===== src/rtl/cpu_pkg.sv =====
// Shared CPU definitions: datapath widths, the NOP encoding and the fetch FSM state type.
package cpu_pkg;

    localparam int unsigned XLEN   = 32;
    localparam int unsigned INST_W = 32;

    // addi x0, x0, 0
    localparam logic [INST_W-1:0] INST_NOP = 32'h0000_0013;

    typedef enum logic [0:0] {
        FETCH  = 1'b0,
        HALTED = 1'b1
    } fetch_state_e;

endpackage


===== src/rtl/inst_queue.sv =====
// Instruction queue: circular buffer of {instruction, pc} pairs with push, pop and flush.
// Ports:
//   clk, reset            - clock, synchronous active-high reset
//   flush_i               - drop all entries (takes priority over push/pop)
//   push_i, push_data_i, push_pc_i - enqueue one instruction and its address
//   pop_i                 - dequeue the head
//   count_o               - current occupancy (0..QDEPTH)
//   head_data_o, head_pc_o - head entry, zero when empty
module inst_queue
    import cpu_pkg::*;
#(
    parameter int unsigned QDEPTH = 4
) (
    input  logic                         clk,
    input  logic                         reset,
    input  logic                         flush_i,
    input  logic                         push_i,
    input  logic [INST_W-1:0]            push_data_i,
    input  logic [XLEN-1:0]              push_pc_i,
    input  logic                         pop_i,
    output logic [$clog2(QDEPTH+1)-1:0]  count_o,
    output logic [INST_W-1:0]            head_data_o,
    output logic [XLEN-1:0]              head_pc_o
);

    localparam int unsigned CNT_W = $clog2(QDEPTH + 1);
    localparam int unsigned PTR_W = $clog2(QDEPTH);

    logic [INST_W-1:0] data_q [QDEPTH];
    logic [XLEN-1:0]   pc_q   [QDEPTH];
    logic [PTR_W-1:0]  wr_ptr_q, wr_ptr_d;
    logic [PTR_W-1:0]  rd_ptr_q, rd_ptr_d;
    logic [CNT_W-1:0]  count_q, count_d;
    logic              full, empty, do_push, do_pop;

    assign full    = (count_q == CNT_W'(QDEPTH));
    assign empty   = (count_q == '0);
    assign do_pop  = pop_i && !empty && !flush_i;
    // A full queue may accept a push only when the head leaves in the same cycle.
    assign do_push = push_i && !flush_i && (!full || do_pop);

    // Pointer and occupancy next-state; QDEPTH is a power of two so pointers wrap naturally.
    always_comb begin
        wr_ptr_d = wr_ptr_q;
        rd_ptr_d = rd_ptr_q;
        count_d  = count_q;
        if (flush_i) begin
            wr_ptr_d = '0;
            rd_ptr_d = '0;
            count_d  = '0;
        end else begin
            if (do_push) wr_ptr_d = wr_ptr_q + PTR_W'(1);
            if (do_pop)  rd_ptr_d = rd_ptr_q + PTR_W'(1);
            count_d = count_q + CNT_W'(do_push) - CNT_W'(do_pop);
        end
    end

    always_ff @(posedge clk) begin
        if (reset) begin
            wr_ptr_q <= '0;
            rd_ptr_q <= '0;
            count_q  <= '0;
        end else begin
            wr_ptr_q <= wr_ptr_d;
            rd_ptr_q <= rd_ptr_d;
            count_q  <= count_d;
        end
    end

    // Storage needs no reset: the head is masked while the queue is empty.
    always_ff @(posedge clk) begin
        if (do_push) begin
            data_q[wr_ptr_q] <= push_data_i;
            pc_q[wr_ptr_q]   <= push_pc_i;
        end
    end

    // Fetch credit must make an overflowing push impossible.
    always_ff @(posedge clk) begin
        if (!reset) begin
            assert (!(push_i && !flush_i && full && !do_pop))
                else $error("inst_queue: push into full queue");
        end
    end

    assign count_o     = count_q;
    assign head_data_o = empty ? '0 : data_q[rd_ptr_q];
    assign head_pc_o   = empty ? '0 : pc_q[rd_ptr_q];

endmodule


===== src/rtl/inst_fetch_unit.sv =====
// Instruction fetch unit: issues sequential word fetches under queue credit, tags in-order
// responses with their address, buffers them in inst_queue and hands them to decode.
// Redirect flushes the queue and discards in-flight responses; halt stops new fetches.
// Ports:
//   clk, reset                      - clock, synchronous active-high reset
//   imem_req_valid, imem_req_addr   - fetch request (always accepted by memory)
//   imem_resp_valid, imem_resp_data - in-order fetch response
//   redirect_valid, redirect_pc     - taken branch/jump target
//   halt                            - stop fetching (sticky until reset)
//   inst_valid, inst_ready          - decode handshake
//   inst_data, inst_pc              - head instruction and its address
module inst_fetch_unit
    import cpu_pkg::*;
#(
    parameter int unsigned     QDEPTH   = 4,
    parameter logic [XLEN-1:0] RESET_PC = 32'h0
) (
    input  logic              clk,
    input  logic              reset,
    output logic              imem_req_valid,
    output logic [XLEN-1:0]   imem_req_addr,
    input  logic              imem_resp_valid,
    input  logic [INST_W-1:0] imem_resp_data,
    input  logic              redirect_valid,
    input  logic [XLEN-1:0]   redirect_pc,
    input  logic              halt,
    output logic              inst_valid,
    input  logic              inst_ready,
    output logic [INST_W-1:0] inst_data,
    output logic [XLEN-1:0]   inst_pc
);

    localparam int unsigned CNT_W  = $clog2(QDEPTH + 1);
    localparam int unsigned SUM_W  = CNT_W + 1;
    // Discard count is bounded by memory round-trip latency, not by QDEPTH.
    localparam int unsigned DROP_W = 8;

    fetch_state_e      state_q, state_d;
    logic [XLEN-1:0]   fetch_pc_q, fetch_pc_d;
    logic [CNT_W-1:0]  outst_q, outst_d;
    logic [CNT_W-1:0]  occ;
    logic [DROP_W-1:0] drop_q, drop_d, drop_fold;
    logic              credit_ok, resp_any, resp_live, push, pop;
    logic [XLEN-1:0]   resp_pc;
    logic [INST_W-1:0] head_data;
    logic [XLEN-1:0]   head_pc;
    logic              unused_redirect_lsb;

    assign unused_redirect_lsb = ^redirect_pc[1:0];

    assign credit_ok = (SUM_W'(occ) + SUM_W'(outst_q)) < SUM_W'(QDEPTH);
    assign resp_any  = imem_resp_valid && ((drop_q != '0) || (outst_q != '0));
    assign resp_live = imem_resp_valid && (drop_q == '0) && (outst_q != '0);
    // Every in-flight request becomes a discard; a response arriving now retires one of them.
    assign drop_fold = drop_q + DROP_W'(outst_q) - DROP_W'(resp_any);
    // Live requests are the last outst_q fetches, so the oldest sits outst_q words behind fetch_pc.
    assign resp_pc   = fetch_pc_q - XLEN'({outst_q, 2'b00});
    assign push      = resp_live && !redirect_valid && !reset;
    assign pop       = inst_valid && inst_ready;

    // FSM state register.
    always_ff @(posedge clk) begin
        if (reset) state_q <= FETCH;
        else       state_q <= state_d;
    end

    // FSM next state: halt is sticky until reset.
    always_comb begin
        state_d = state_q;
        if ((state_q == FETCH) && halt) state_d = HALTED;
    end

    // FSM outputs: fetch request.
    always_comb begin
        imem_req_valid = 1'b0;
        imem_req_addr  = fetch_pc_q;
        if ((state_q == FETCH) && !reset && !redirect_valid && !halt && credit_ok) begin
            imem_req_valid = 1'b1;
        end
    end

    // Fetch pointer, live-request and discard counters.
    always_comb begin
        fetch_pc_d = fetch_pc_q;
        outst_d    = outst_q;
        drop_d     = drop_q;
        if (redirect_valid) begin
            fetch_pc_d = {redirect_pc[XLEN-1:2], 2'b00};
            outst_d    = '0;
            drop_d     = drop_fold;
        end else begin
            if (imem_req_valid) fetch_pc_d = fetch_pc_q + XLEN'(4);
            outst_d = outst_q + CNT_W'(imem_req_valid) - CNT_W'(resp_live);
            if (imem_resp_valid && (drop_q != '0)) drop_d = drop_q - DROP_W'(1);
        end
    end

    // Reset keeps counting pre-reset requests as discards so their late responses are ignored.
    always_ff @(posedge clk) begin
        if (reset) begin
            fetch_pc_q <= RESET_PC;
            outst_q    <= '0;
            drop_q     <= drop_fold;
        end else begin
            fetch_pc_q <= fetch_pc_d;
            outst_q    <= outst_d;
            drop_q     <= drop_d;
        end
    end

    inst_queue #(
        .QDEPTH (QDEPTH)
    ) u_queue (
        .clk         (clk),
        .reset       (reset),
        .flush_i     (redirect_valid),
        .push_i      (push),
        .push_data_i (imem_resp_data),
        .push_pc_i   (resp_pc),
        .pop_i       (pop),
        .count_o     (occ),
        .head_data_o (head_data),
        .head_pc_o   (head_pc)
    );

    assign inst_valid = (occ != '0) && !reset;
    assign inst_data  = reset ? '0 : head_data;
    assign inst_pc    = reset ? '0 : head_pc;

endmodule


===== config.mk =====
export PLATFORM = asap7
export DESIGN_NAME = inst_fetch_unit
export DESIGN_NICKNAME = d
export VERILOG_FILES = /design/src/rtl/cpu_pkg.sv /design/src/rtl/inst_queue.sv /design/src/rtl/inst_fetch_unit.sv
export SDC_FILE = /design/constraint.sdc
export NUM_CORES = 1
export LEC_CHECK = 0
export BUFFER_PORTS_ARGS = -buffer_cell BUFx2_ASAP7_75t_R
export CORE_ASPECT_RATIO = 0.75
export CORE_MARGIN = 1
export CORE_UTILIZATION = 54
export CORNER = TC
export CTS_CLUSTER_SIZE = 14
export DETAILED_ROUTE_END_ITERATION = 16
export PLACE_DENSITY = 0.75
export SLEW_MARGIN = 25
export SYNTH_ARGS = -nofsm -noshare
export SYNTH_HDL_FRONTEND = slang
export SYNTH_SLANG_ARGS = --single-unit
export TNS_END_PERCENT = 1

===== constraint.sdc =====
# times in ps, capacitances in fF
create_clock -name clk -period 620 [get_ports clk]
set_input_delay 62 -clock clk [delete_from_list [all_inputs] [get_ports clk]]
set_output_delay 62 -clock clk [all_outputs]
set_load 3 [all_outputs]

---- Yosys cells after proc, flatten, opt, wreduce, memory -nomap -nowiden ----
Memory sizes are Yosys's and may differ from the RTL's. A register that Yosys moved wholly into a read port is not among the register bits.
Index checks and enable logic that the tools add are counted.
storage, ports and cells
  bits in registers ....................... 51
  RAM bits ................................ 256
  input bits .............................. 70
  output and inout bits ................... 98
  word-level logic and storage cells ...... 73
  memories kept ........................... 2
memories
  name            depth  bits a word  read ports  clocked after Yosys merged registers in  write ports  RTL line          RTL
  u_queue.data_q  4      32           1           1                                        1            inst_queue.sv:29  logic [INST_W-1:0] data_q [QDEPTH];
  u_queue.pc_q    4      32           1           1                                        1            inst_queue.sv:30  logic [XLEN-1:0] pc_q [QDEPTH];
operators by class
  add/subtract/negate cells ............... 12
  magnitude comparators ................... 1
  equal/unequal tests ..................... 1
  multiplexer cells ....................... 16
  bitwise logic cells ..................... 1
  reductions and logical operators ........ 32
operators by type and width
  operator               number
  $mux 32                6
  $add 32x3->32 const B  1
  $sub 32x5->32          1
  $mux 8                 3
  $logic_and 1x1->1      17
  $reduce_bool 3->1      3
  $add 8x3->8            1
  $logic_not 8->1        1
  $mux 2                 4
  $reduce_bool 8->1      1
  $sub 8x1->8            1
  $sub 8x1->8 const B    1
  $add 3x1->3            2
  $sub 3x1->3            2
  $logic_not 1->1        5
  $add 2x1->2 const B    2
  $add 3x3->4            1
  $lt 4x3->1 const B     1
  $eq 3x3->1 const B     1
  $logic_not 3->1        1
  $mux 1                 3
  $logic_or 1x1->1       2
  $reduce_bool 2->1      1
  $reduce_or 2->1        1
  $not 1->1              1

---- Longest topological paths before layout ----
Gate-level depths: netlist of the first run.
  depth in word-level cells ............... 9
  mapped depth ............................ 11
  depth with buffers taken out ............ 10

---- By module ----
From an unflattened synthesis of the first run, not the netlist that was laid out.
unflattened totals
  cells, all modules ...................... 2,061
  area total of the unflattened synthesis .. 251.243 um2
modules (own cells, without submodules)
  module           instances  cells each  area each (um2)  seq. area each (um2)
  inst_queue       1          1,531       191.567          77.274
  inst_fetch_unit  1          530         59.676           12.247

---- Least setup slack after synthesis of the first run ----
No wires, ideal clock.
  kind .................................... register to register
  start point ............................. reg outst_q[0]
  end point ............................... mem u_queue.pc_q[0][31]
  setup time .............................. 5.8 ps
  arrival time ............................ 465.2 ps
  required time ........................... 614.2 ps
  setup slack ............................. 149.0 ps
  stages on the path, launching flop included .. 12
  buffers on the path ..................... 1
  period minus slack after synthesis ...... 471.0 ps
  cells stage by stage .................... DFFHQNx1 > BUFx2 > INVx1 > AND2x2 > FAx1 > FAx1 > AND5x1 > AND5x1 > AND4x1 > AND4x1 > XNOR2x2 > OA21x2
on the way
  longest elaborated chain between the ends .. 8
  elaborated cells between the ends (all ways) .. 9
  classes of those cells .................. 1 x add/sub; 2 x mux; 6 x reduce/logical
RTL lines
  element                                                RTL line                RTL
  start: declaration                                     inst_fetch_unit.sv:40   logic [CNT_W-1:0] outst_q, outst_d;
  start signal: assignment                               inst_fetch_unit.sv:106  outst_q <= outst_d;
  branches (longest 8 deep; another with $sub 32x5->32)  n/a
  end: declaration                                       inst_queue.sv:30
Parallel ways; which one is timed is not known.

---- Final worst setup path of the first run ----
  start point ............................. reg outst_q[1]
  end point ............................... mem u_queue.pc_q[1][31]
Same word-level chain as after synthesis.

==> results of run 1 <==
area by class of cell:
class,count,share of cell area
Sequential cell,299,0.3598
Multi-Input combinational cell,1156,0.4863
Tap cell,130,0.01564
Clock inverter,1,0.001444
Clock buffer,34,0.03399
Timing Repair Buffer,220,0.06990
Tie cell,4,0.0007218
Inverter,177,0.03212
power breakdown:
part | switching [mW] | internal, mW
Combinational | 0.0696 | 0.0847
Sequential | 0.0292 | 0.596
Clock | 0.211 | 0.274
Total | 0.310 | 0.955
placed cells by master, fill, tap and decap left out, types with 2 or more instances in the layout:
master	n
AND2x2	28
XNOR2x1	2
OR2x2	5
XOR2x2	6
NOR3x1	4
BUFx2	207
BUFx3	12
DFFHQNx1	298
OR4x1	16
FAx1	4
AND5x1	6
OR3x1	23
OA211x2	133
AND4x1	101
AO21x1	104
OA31x2	2
AOI21x1	10
AND3x1	23
NOR2x1	31
OAI21x1	10
AOI211x1	3
AO32x1	16
BUFx16f	22
AO22x1	7
XNOR2x2	43
OR4x2	2
NAND3x1	2
OA21x2	261
TIELOx1	4
MAJx2	3
BUFx8	3
OR5x1	5
BUFx6f	10
INVx2	3
INVx1	174
NAND2x1	302
critical path: stages (launching register included):
cell	delay [ps]
DFFHQNx1	79
INVx1	47
FAx1	38
FAx1	50
AND5x1	61
AND5x1	63
AND4x1	59
AND4x1	38
XNOR2x2	42
OA21x2	26
worst max path at each step:
| stage | startpoint | to | slack [ps] | cells after the start |
|---|---|---|---|---|
| after floorplan | outst_q[0] | u_queue.pc_q[0][31] | 149 | 11 |
| after global placement | outst_q[1] | u_queue.pc_q[0][31] | 118 | 9 |
| after detailed placement | outst_q[1] | u_queue.pc_q[0][31] | 115 | 9 |
| after CTS | outst_q[1] | u_queue.pc_q[1][31] | 108 | 9 |
| after global routing | outst_q[1] | u_queue.pc_q[1][31] | 89 | 9 |
| final | outst_q[1] | u_queue.pc_q[1][31] | 104 | 9 |
logic make-up (layout without fill, tap and decap cells):
| family | Yosys count | after routing | synth area share |
|---|---|---|---|
| adder cells (fa/ha/maj) | 7 | 7 | 0.005358 |
| flip-flops | 299 | 299 | 0.3860 |
| buffers and inverters | 352 | 432 | 0.09186 |
| other | 1 | 4 | 0.0001937 |
| AO/OA/AOI/OAI | 549 | 549 | 0.2561 |
| AND/OR/NAND/NOR | 549 | 549 | 0.2241 |
| XOR/XNOR | 51 | 51 | 0.03634 |
registers in the layout, indices dropped and copies added (netlist names), named ones only:
name	flops
u_queue.data_q	128
imem_req_addr	30
outst_q	3
u_queue.count_o	3
u_queue.pc_q	120
state_q	1
drop_q	8
u_queue.wr_ptr_q	2
u_queue.rd_ptr_q	2
stage by stage:
step / total power [mW] / utilization
after floorplan: 0.7722 / -
after global placement: 0.7878 / 0.5593
after detailed placement: 0.7903 / 0.5593
after CTS: 1.267 / 0.5866
after global routing: 1.292 / 0.5866
final: 1.265 / 0.5866
metal layers:
metal,track usage,vias to the layer above,routed length [um],part of all wire
M7,0,-,0,0
M6,0,0,0,0
M5,0.01926,0,146,0.031
M4,0.02316,156,474,0.10
M3,0.2120,1013,2176,0.46
M2,0.2797,8905,1916,0.41
M1,-,6267,-,-
==> flow_summary.toml, run 1 <==
[synthesis]
synth.cells.most_frequent = "302 x NAND2x1, 299 x DFFHQNx1, 261 x OA21x2, 176 x INVx1, 167 x BUFx2"
yosys.cell_types.count = 38
synthesized_instance_count = 1808
synth_largest_type_area_fraction = 0.3860
post_synth_instance_area_um2 = 225.9
asyncSetResetFlopFracSynth = 0
yosys_warnings = 1
yosysTopAreaCell = "DFFHQNx1"
synthesis.area_per_instance_um2 = 0.1249
proportion_of_synthesized_chip_area_in_sequential_cells = 0.3860
netlist_top_cells_area = "DFFHQNx1 39%, OA21x2 12%, NAND2x1 12%"
synth_ff_type = "DFFHQNx1"
synth_seq_cells = 299
synth_most_common_cell = "NAND2x1"

[worst_setup_path]
crit_path_launch_type = "register"
critical_path_arrival_ps = 598
setup.worst_path.end_class = "register"
rr_endpoint = "u_queue.pc_q[1][31]"
path_class = "reg2reg"
worst-path-max-fanout = 8
r2r.worst_path.cells = 9
reg_to_reg_critical_path_startpoint = "outst_q[1]"
ff2ff_setup_slack_ps = 104
cp_data_required_time_ps = 702

[sta]
worst-slew-pin-transition_ps = 228.9
final.setup.worst_slack_ps = 104.1
finalCritPeriodShare = 0.8320
normalized_max_slew_margin = 0.2846
report.final.setup_viol = 0
timing.fmax_mhz = 1939
timing_hold_violations_final = 0
clock_skew_ps = 8.992
final.hold.worst_slack_ps = 7.935
layout_min_cycle_time_ps = 515.9
unrepaired_setup_endpoints_after_global_routing = "false"
fin_tns_setup_ps = 0
timing_max_transition_violations_final = 0

[power]
pwr_density_cell_nw_per_um2 = 5219
leakage_nw = 256.5
ir_worst_vdd_uv = 2313

[die]
dieArea_um2 = 504.9
std_cell_rows = 65
start_util = 0.5466
die_width_um = 25.62
pin_count = 168
fp.coreArea_um2 = 413.2
die_height_um = 19.71

[layout]
stdcell_area_um2 = 242.4
non_filler_instance_count_after_layout = 2021
n_fill_cell = 2147
n_antenna_cell = 0
drive_gt1_frac = 0.3940
fin_nets = 1957
sequential_cell_area_um2 = 87.22
synthToLayoutAreaGrowth_pct = 7.314
multiInputGateArea_um2 = 117.9

[route]
drt_pre_antenna_iters = 4
drt-initial-drc-count = 378
route.detailed.vias_per_inst = 8.086
remaining_drc_errors = 0
detail_route.wl_per_cell_um = 2.333
drtAntennaViolNets = 0
via_count = 16340
finalWirelength_um = 4714

[min_path]
holdPathStages = 3
min-delay-path-class = "in2reg"
min_to = "imem_req_addr[30]"
hold_path_startpoint = "reset"

[outcome]
outcome = "finished, final reports clean"

[clock_network]
cts_root_buffer = "BUFx8"
cts_resized = 0
clk_latency_ps = 93
tritoncts_clock_tree = "built"
clkSlewWorstSetupHoldPaths_ps = 14
tritoncts_num_sinks = 299
htree_levels = 1
cts_buffers = 25
post-cts-setup-buffer-count = 0
clock_tree.buffer_depth = 3
cts_hold_buffers = 37

[grt]
grt-ovfl-total = 0
track_usage = 0.1097
grt_max_degree = 85
grt_first_pass_wirelength_um = 7323
first_global_vias = 14460

[placement]
dpl.hpwl_um = 2852
io_buffers = 161
placed_cell_area_um2 = 231.1
post-place-cells = 1949
pre_cts_ws_ps = 115.0
finalWeightedCongestion = 0.5673

[run]
maxCapViolCount = 0
(Power assumes the default switching activity.)
==> run 2, diff against run 1 <==
- PLACE_DENSITY: 0.75 -> 0.78
- clock period: 620 -> 440 ps (I/O delays scaled with it)
==> flow_summary.toml, run 2 (synthesis results as in run 1) <==
[outcome]
outcome = "finished, final reports clean"

[route]
finalWirelength_um = 4742
remaining_drc_errors = 0
detail_route.wl_per_cell_um = 2.247
drt_pre_antenna_iters = 4
drt-initial-drc-count = 385
via_count = 16600
route.detailed.vias_per_inst = 7.866
drtAntennaViolNets = 0

[layout]
n_antenna_cell = 0
non_filler_instance_count_after_layout = 2110
flip_flop_count_of_the_largest_register_after_layout = 128
stdcell_area_um2 = 249.7
fin_nets = 2046
final_cell_mix = "302 x NAND2x1, 298 x DFFHQNx1, 267 x BUFx2"
multiInputGateArea_um2 = 118.1
final_common_cell = "NAND2x1"
drive_gt1_frac = 0.4232
post_layout_util = 0.6043
synthToLayoutAreaGrowth_pct = 10.55
max_flop_register = "u_queue.data_q"
n_fill_cell = 2022
sequential_cell_area_um2 = 87.22

[worst_setup_path]
worst_path_dominant_cell_family = "flip-flops"
setup.worst_path.end_class = "output port"
crit_path_max_incr_delay_ps = 118
critPathBufInv = 2
cpMaxStageDelayCell = "DFFHQNx3"
worst-path-max-fanout = 34
crit_path_launch_type = "register"
cp_cell_sequence = "BUFx3 > NAND2x1 > OA211x2 > OA21x2 > BUFx2"
critical_path_arrival_ps = 383
cp_data_required_time_ps = 396
path_class = "reg2out"

[die]
fp.coreArea_um2 = 413.2
die_width_um = 25.62
dieArea_um2 = 504.9
start_util = 0.5466
pin_count = 168
die_height_um = 19.71
std_cell_rows = 65

[sta]
layout_min_cycle_time_ps = 426.6
finalCritPeriodShare = 0.9696
normalized_max_slew_margin = 0.3057
clock_skew_ps = 9.889
timing.fmax_mhz = 2344
unrepaired_setup_endpoints_after_global_routing = "false"
fin_tns_setup_ps = 0
report.final.setup_viol = 0
timing_max_transition_violations_final = 0
worst-slew-pin-transition_ps = 222.2
timing_hold_violations_final = 0

[grt]
grt_first_pass_wirelength_um = 7506
grt-ovfl-total = 0
track_usage = 0.1113
grt_max_degree = 90
first_global_vias = 15070

[power]
pwr_density_cell_nw_per_um2 = 7223
ir_worst_vdd_uv = 3879
p_sw_frac = 0.2434
leakage_nw = 266.1
p_sw_mw = 0.4389
pwr-share-seq = 0.478
combinationalPowerShare = 0.145
clockPowerShare = 0.377
internal_power_mw = 1.364

[placement]
dpl.hpwl_um = 2855
finalWeightedCongestion = 0.5513
post-place-cells = 1978
placed_cell_area_um2 = 234.0
io_buffers = 161

[clock_network]
tritoncts_clock_tree = "built"
clk_latency_ps = 93
tritoncts_num_sinks = 299
cts_root_buffer = "BUFx8"
cts_resized = 0
clkSlewWorstSetupHoldPaths_ps = 14
clock_tree.buffer_depth = 3
cts_buffers = 25
htree_levels = 1

[run]
maxCapViolCount = 0

[min_path]
min-delay-path-class = "in2reg"
## run 2: changes by cell type in the layout (fill, tap and decap cells not counted), sizes merged
cell	delta
BUF	+89
## run 2: path summary, 6_finish.rpt
| check | cells past startpoint | to | slack, ps | startpoint |
|---|---|---|---|---|
| min | 4 | imem_req_addr[13] | 4 | redirect_pc[13] |
| min reg2reg | 2 | u_queue.pc_q[3][6] | 65 | u_queue.pc_q[3][6] |
| max reg2reg | 10 | u_queue.pc_q[1][31] | 21 | outst_q[0] |
| max | 5 | inst_pc[29] | 13 | register |
## run 2: metal layers
| layer | up-vias | global-route usage | wire [um] |
|---|---|---|---|
| M1 | 6445 | - | - |
| M2 | 8998 | 0.2809 | 1902 |
| M3 | 1016 | 0.2204 | 2215 |
| M4 | 139 | 0.02447 | 515 |
| M5 | 0 | 0.01507 | 109 |
| M6 | 0 | 0 | 0 |
| M7 | - | 0 | 0 |
## run 2: through the flow
step	setup slack (ps)	hold WS, ps	total power [mW]
floorplan	-2.099	50.81	1.088
global placement	28.86	52.37	1.125
detailed placement	27.74	53.62	1.129
CTS	12.46	0.8858	1.806
global route	0.9248	1.748	1.845
finish	13.37	4.076	1.803
## run 2: what timing repair did
action	in CTS	in global routing
endpoints found under the setup margin	0	0
hold buffers	96	1
hold endpoints to repair	155	1
setup buffers	0	0
## run 2: area by class of cell
class | instances | area share
multi-input cells | 1156 | 0.4731
flip-flops and latches | 299 | 0.3493
repair buffers | 309 | 0.09599
clock buffers | 34 | 0.03299
inverters | 177 | 0.03136
well taps | 130 | 0.01518
clock inverters | 1 | 0.001401
tie cells | 4 | 0.0007007
## run 2: power by group through the flow
stage / registers (mW) / clock network, mW / logic [mW]
after floorplan: 0.874 / 0 / 0.214
after global placement: 0.883 / 0 / 0.242
after detailed placement: 0.883 / 0 / 0.246
after CTS: 0.862 / 0.683 / 0.261
after global routing: 0.862 / 0.709 / 0.274
final: 0.861 / 0.680 / 0.262
## run 2: tightest hold or removal path, cell delays in order
cell,delay (ps)
BUFx2,15
AO32x1,18
AO21x1,17
AND2x2,17
==> run 3, diff against run 2 <==
- PLACE_DENSITY: 0.78 -> 0.75
- clock period: 440 -> 425 ps (I/O delays scaled with it)
==> flow_summary.toml, run 3 (synthesis results as in run 1) <==
[outcome]
outcome = "finished, violations left"
failed_checks = "negative setup slack"

[clock_network]
cts_root_buffer = "BUFx8"
tritoncts_clock_tree = "built"
cts_buffers = 25
clock_tree.buffer_depth = 3
tritoncts_num_sinks = 299
htree_levels = 1
clkSlewWorstSetupHoldPaths_ps = 15
clk_latency_ps = 94

[die]
pin_count = 168
die_width_um = 25.62
dieArea_um2 = 504.9
die_height_um = 19.71
fp.coreArea_um2 = 413.2
start_util = 0.5466
std_cell_rows = 65

[route]
detail_route.wl_per_cell_um = 2.276
drt_pre_antenna_iters = 4
remaining_drc_errors = 0
drt-initial-drc-count = 373
via_count = 16790
route.detailed.vias_per_inst = 7.901
drtAntennaViolNets = 0
finalWirelength_um = 4837

[layout]
post_layout_util = 0.6068
max_flop_register = "u_queue.data_q"
flip_flop_count_of_the_largest_register_after_layout = 128
fin_nets = 2051
n_antenna_cell = 0
drive_gt1_frac = 0.4296
stdcell_area_um2 = 250.7
final_common_cell = "NAND2x1"
synthToLayoutAreaGrowth_pct = 11.02
n_fill_cell = 2088
final_cell_mix = "302 x NAND2x1, 296 x DFFHQNx1, 282 x BUFx2"

[min_path]
min-delay-path-class = "in2reg"
hold_path_startpoint = "imem_resp_data[29]"

[worst_setup_path]
crit_path_launch_type = "register"
cp_cell_sequence = "BUFx8 > OA211x2 > OA21x2 > BUFx2"
path_class = "reg2out"
setup.worst_path.end_class = "output port"
worst_path_dominant_cell_family = "compound AO/OA/AOI/OAI gates"
reg_to_reg_critical_path_startpoint = "imem_req_addr[3]"
critical_path_arrival_ps = 385
worst-path-max-fanout = 88
cpMaxStageDelayCell = "DFFHQNx3"
cp_data_required_time_ps = 383
crit_path_max_incr_delay_ps = 74
critPathBufInv = 2

[power]
leakage_nw = 266.6
pwr_density_cell_nw_per_um2 = 7599
ir_worst_vdd_uv = 3156

[sta]
normalized_max_slew_margin = 0.3425
layout_min_cycle_time_ps = 427.1
finalCritPeriodShare = 1.005
report.final.setup_viol = 2
fin_tns_setup_ps = -3.426
worst-slew-pin-transition_ps = 210.4
final.setup.worst_slack_ps = -2.051
timing_max_transition_violations_final = 0
timing_hold_violations_final = 0
clock_skew_ps = 9.627
timing.fmax_mhz = 2342
unrepaired_setup_endpoints_after_global_routing = "true"

[placement]
dpl.hpwl_um = 2868
placed_cell_area_um2 = 233.9
io_buffers = 161
finalWeightedCongestion = 0.5523
pre_cts_ws_ps = 15.03

[grt]
first_global_vias = 14850
grt_max_degree = 97
grt_first_pass_wirelength_um = 7516
grt-ovfl-total = 0
track_usage = 0.1127

[run]
maxCapViolCount = 0
-- run 3: changes by cell type in the layout (fill, tap and decap cells not counted), sizes merged --
| cell | change |
|---|---|
| BUF | +15 |
-- run 3: layout make-up --
cell class	count	area (um^2)	share of cell area
Clock buffer	44	8.967	0.03576
Clock inverter	1	0.3499	0.001396
Inverter	177	7.873	0.03140
Multi-Input combinational cell	1156	118.1	0.4711
Sequential cell	299	87.25	0.3479
Tap cell	130	3.791	0.01512
Tie cell	4	0.1750	0.0006978
Timing Repair Buffer	314	24.22	0.09658
-- run 3: stage by stage --
step                power, mW  hold WS [ps]  instances
global route            1.947        0.1734       2125
finish                  1.905         3.528       2125
floorplan               1.127         49.31       1811
global placement        1.169         52.28       1978
detailed placement      1.173         53.28       1978
CTS                     1.908       0.03990       2123
-- run 3: final timing paths --
| path | slack [ps] | to | cells after the start |
|---|---|---|---|
| worst min register to register | 53 | state_q | 1 |
| worst max register to register | 9 | imem_req_addr[30] | 8 |
| worst min-delay path | 4 | u_queue.data_q[2][29] | 4 |
| worst max-delay path | -2 | inst_pc[18] | 4 |
-- run 3: routing by layer --
layer	wire, um	part of all wire	track usage
M7	0	0	0
M6	0	0	0
M5	116	0.024	0.01612
M4	555	0.11	0.02709
M3	2235	0.46	0.2185
M2	1929	0.40	0.2868
-- run 3: tightest hold or removal path: stages --
cell and delay [ps]:
BUFx2 15, BUFx2 20, AND4x1 17, AO21x1 17
-- run 3: repair_timing --
| item | in CTS | in global routing |
|---|---|---|
| hold buffers | 100 | 2 |
| setup buffers | 0 | 0 |
| endpoints found under the hold margin | 155 | 2 |
| setup endpoints to repair | 0 | 57 |
| resized for setup | 0 | 4 |
-- run 3: report_power, final --
part           internal, mW  total [mW]  switching [mW]
registers             0.869       0.888          0.0193
logic                 0.147       0.279           0.132
clock network         0.422       0.738           0.316
total                  1.44        1.91           0.467
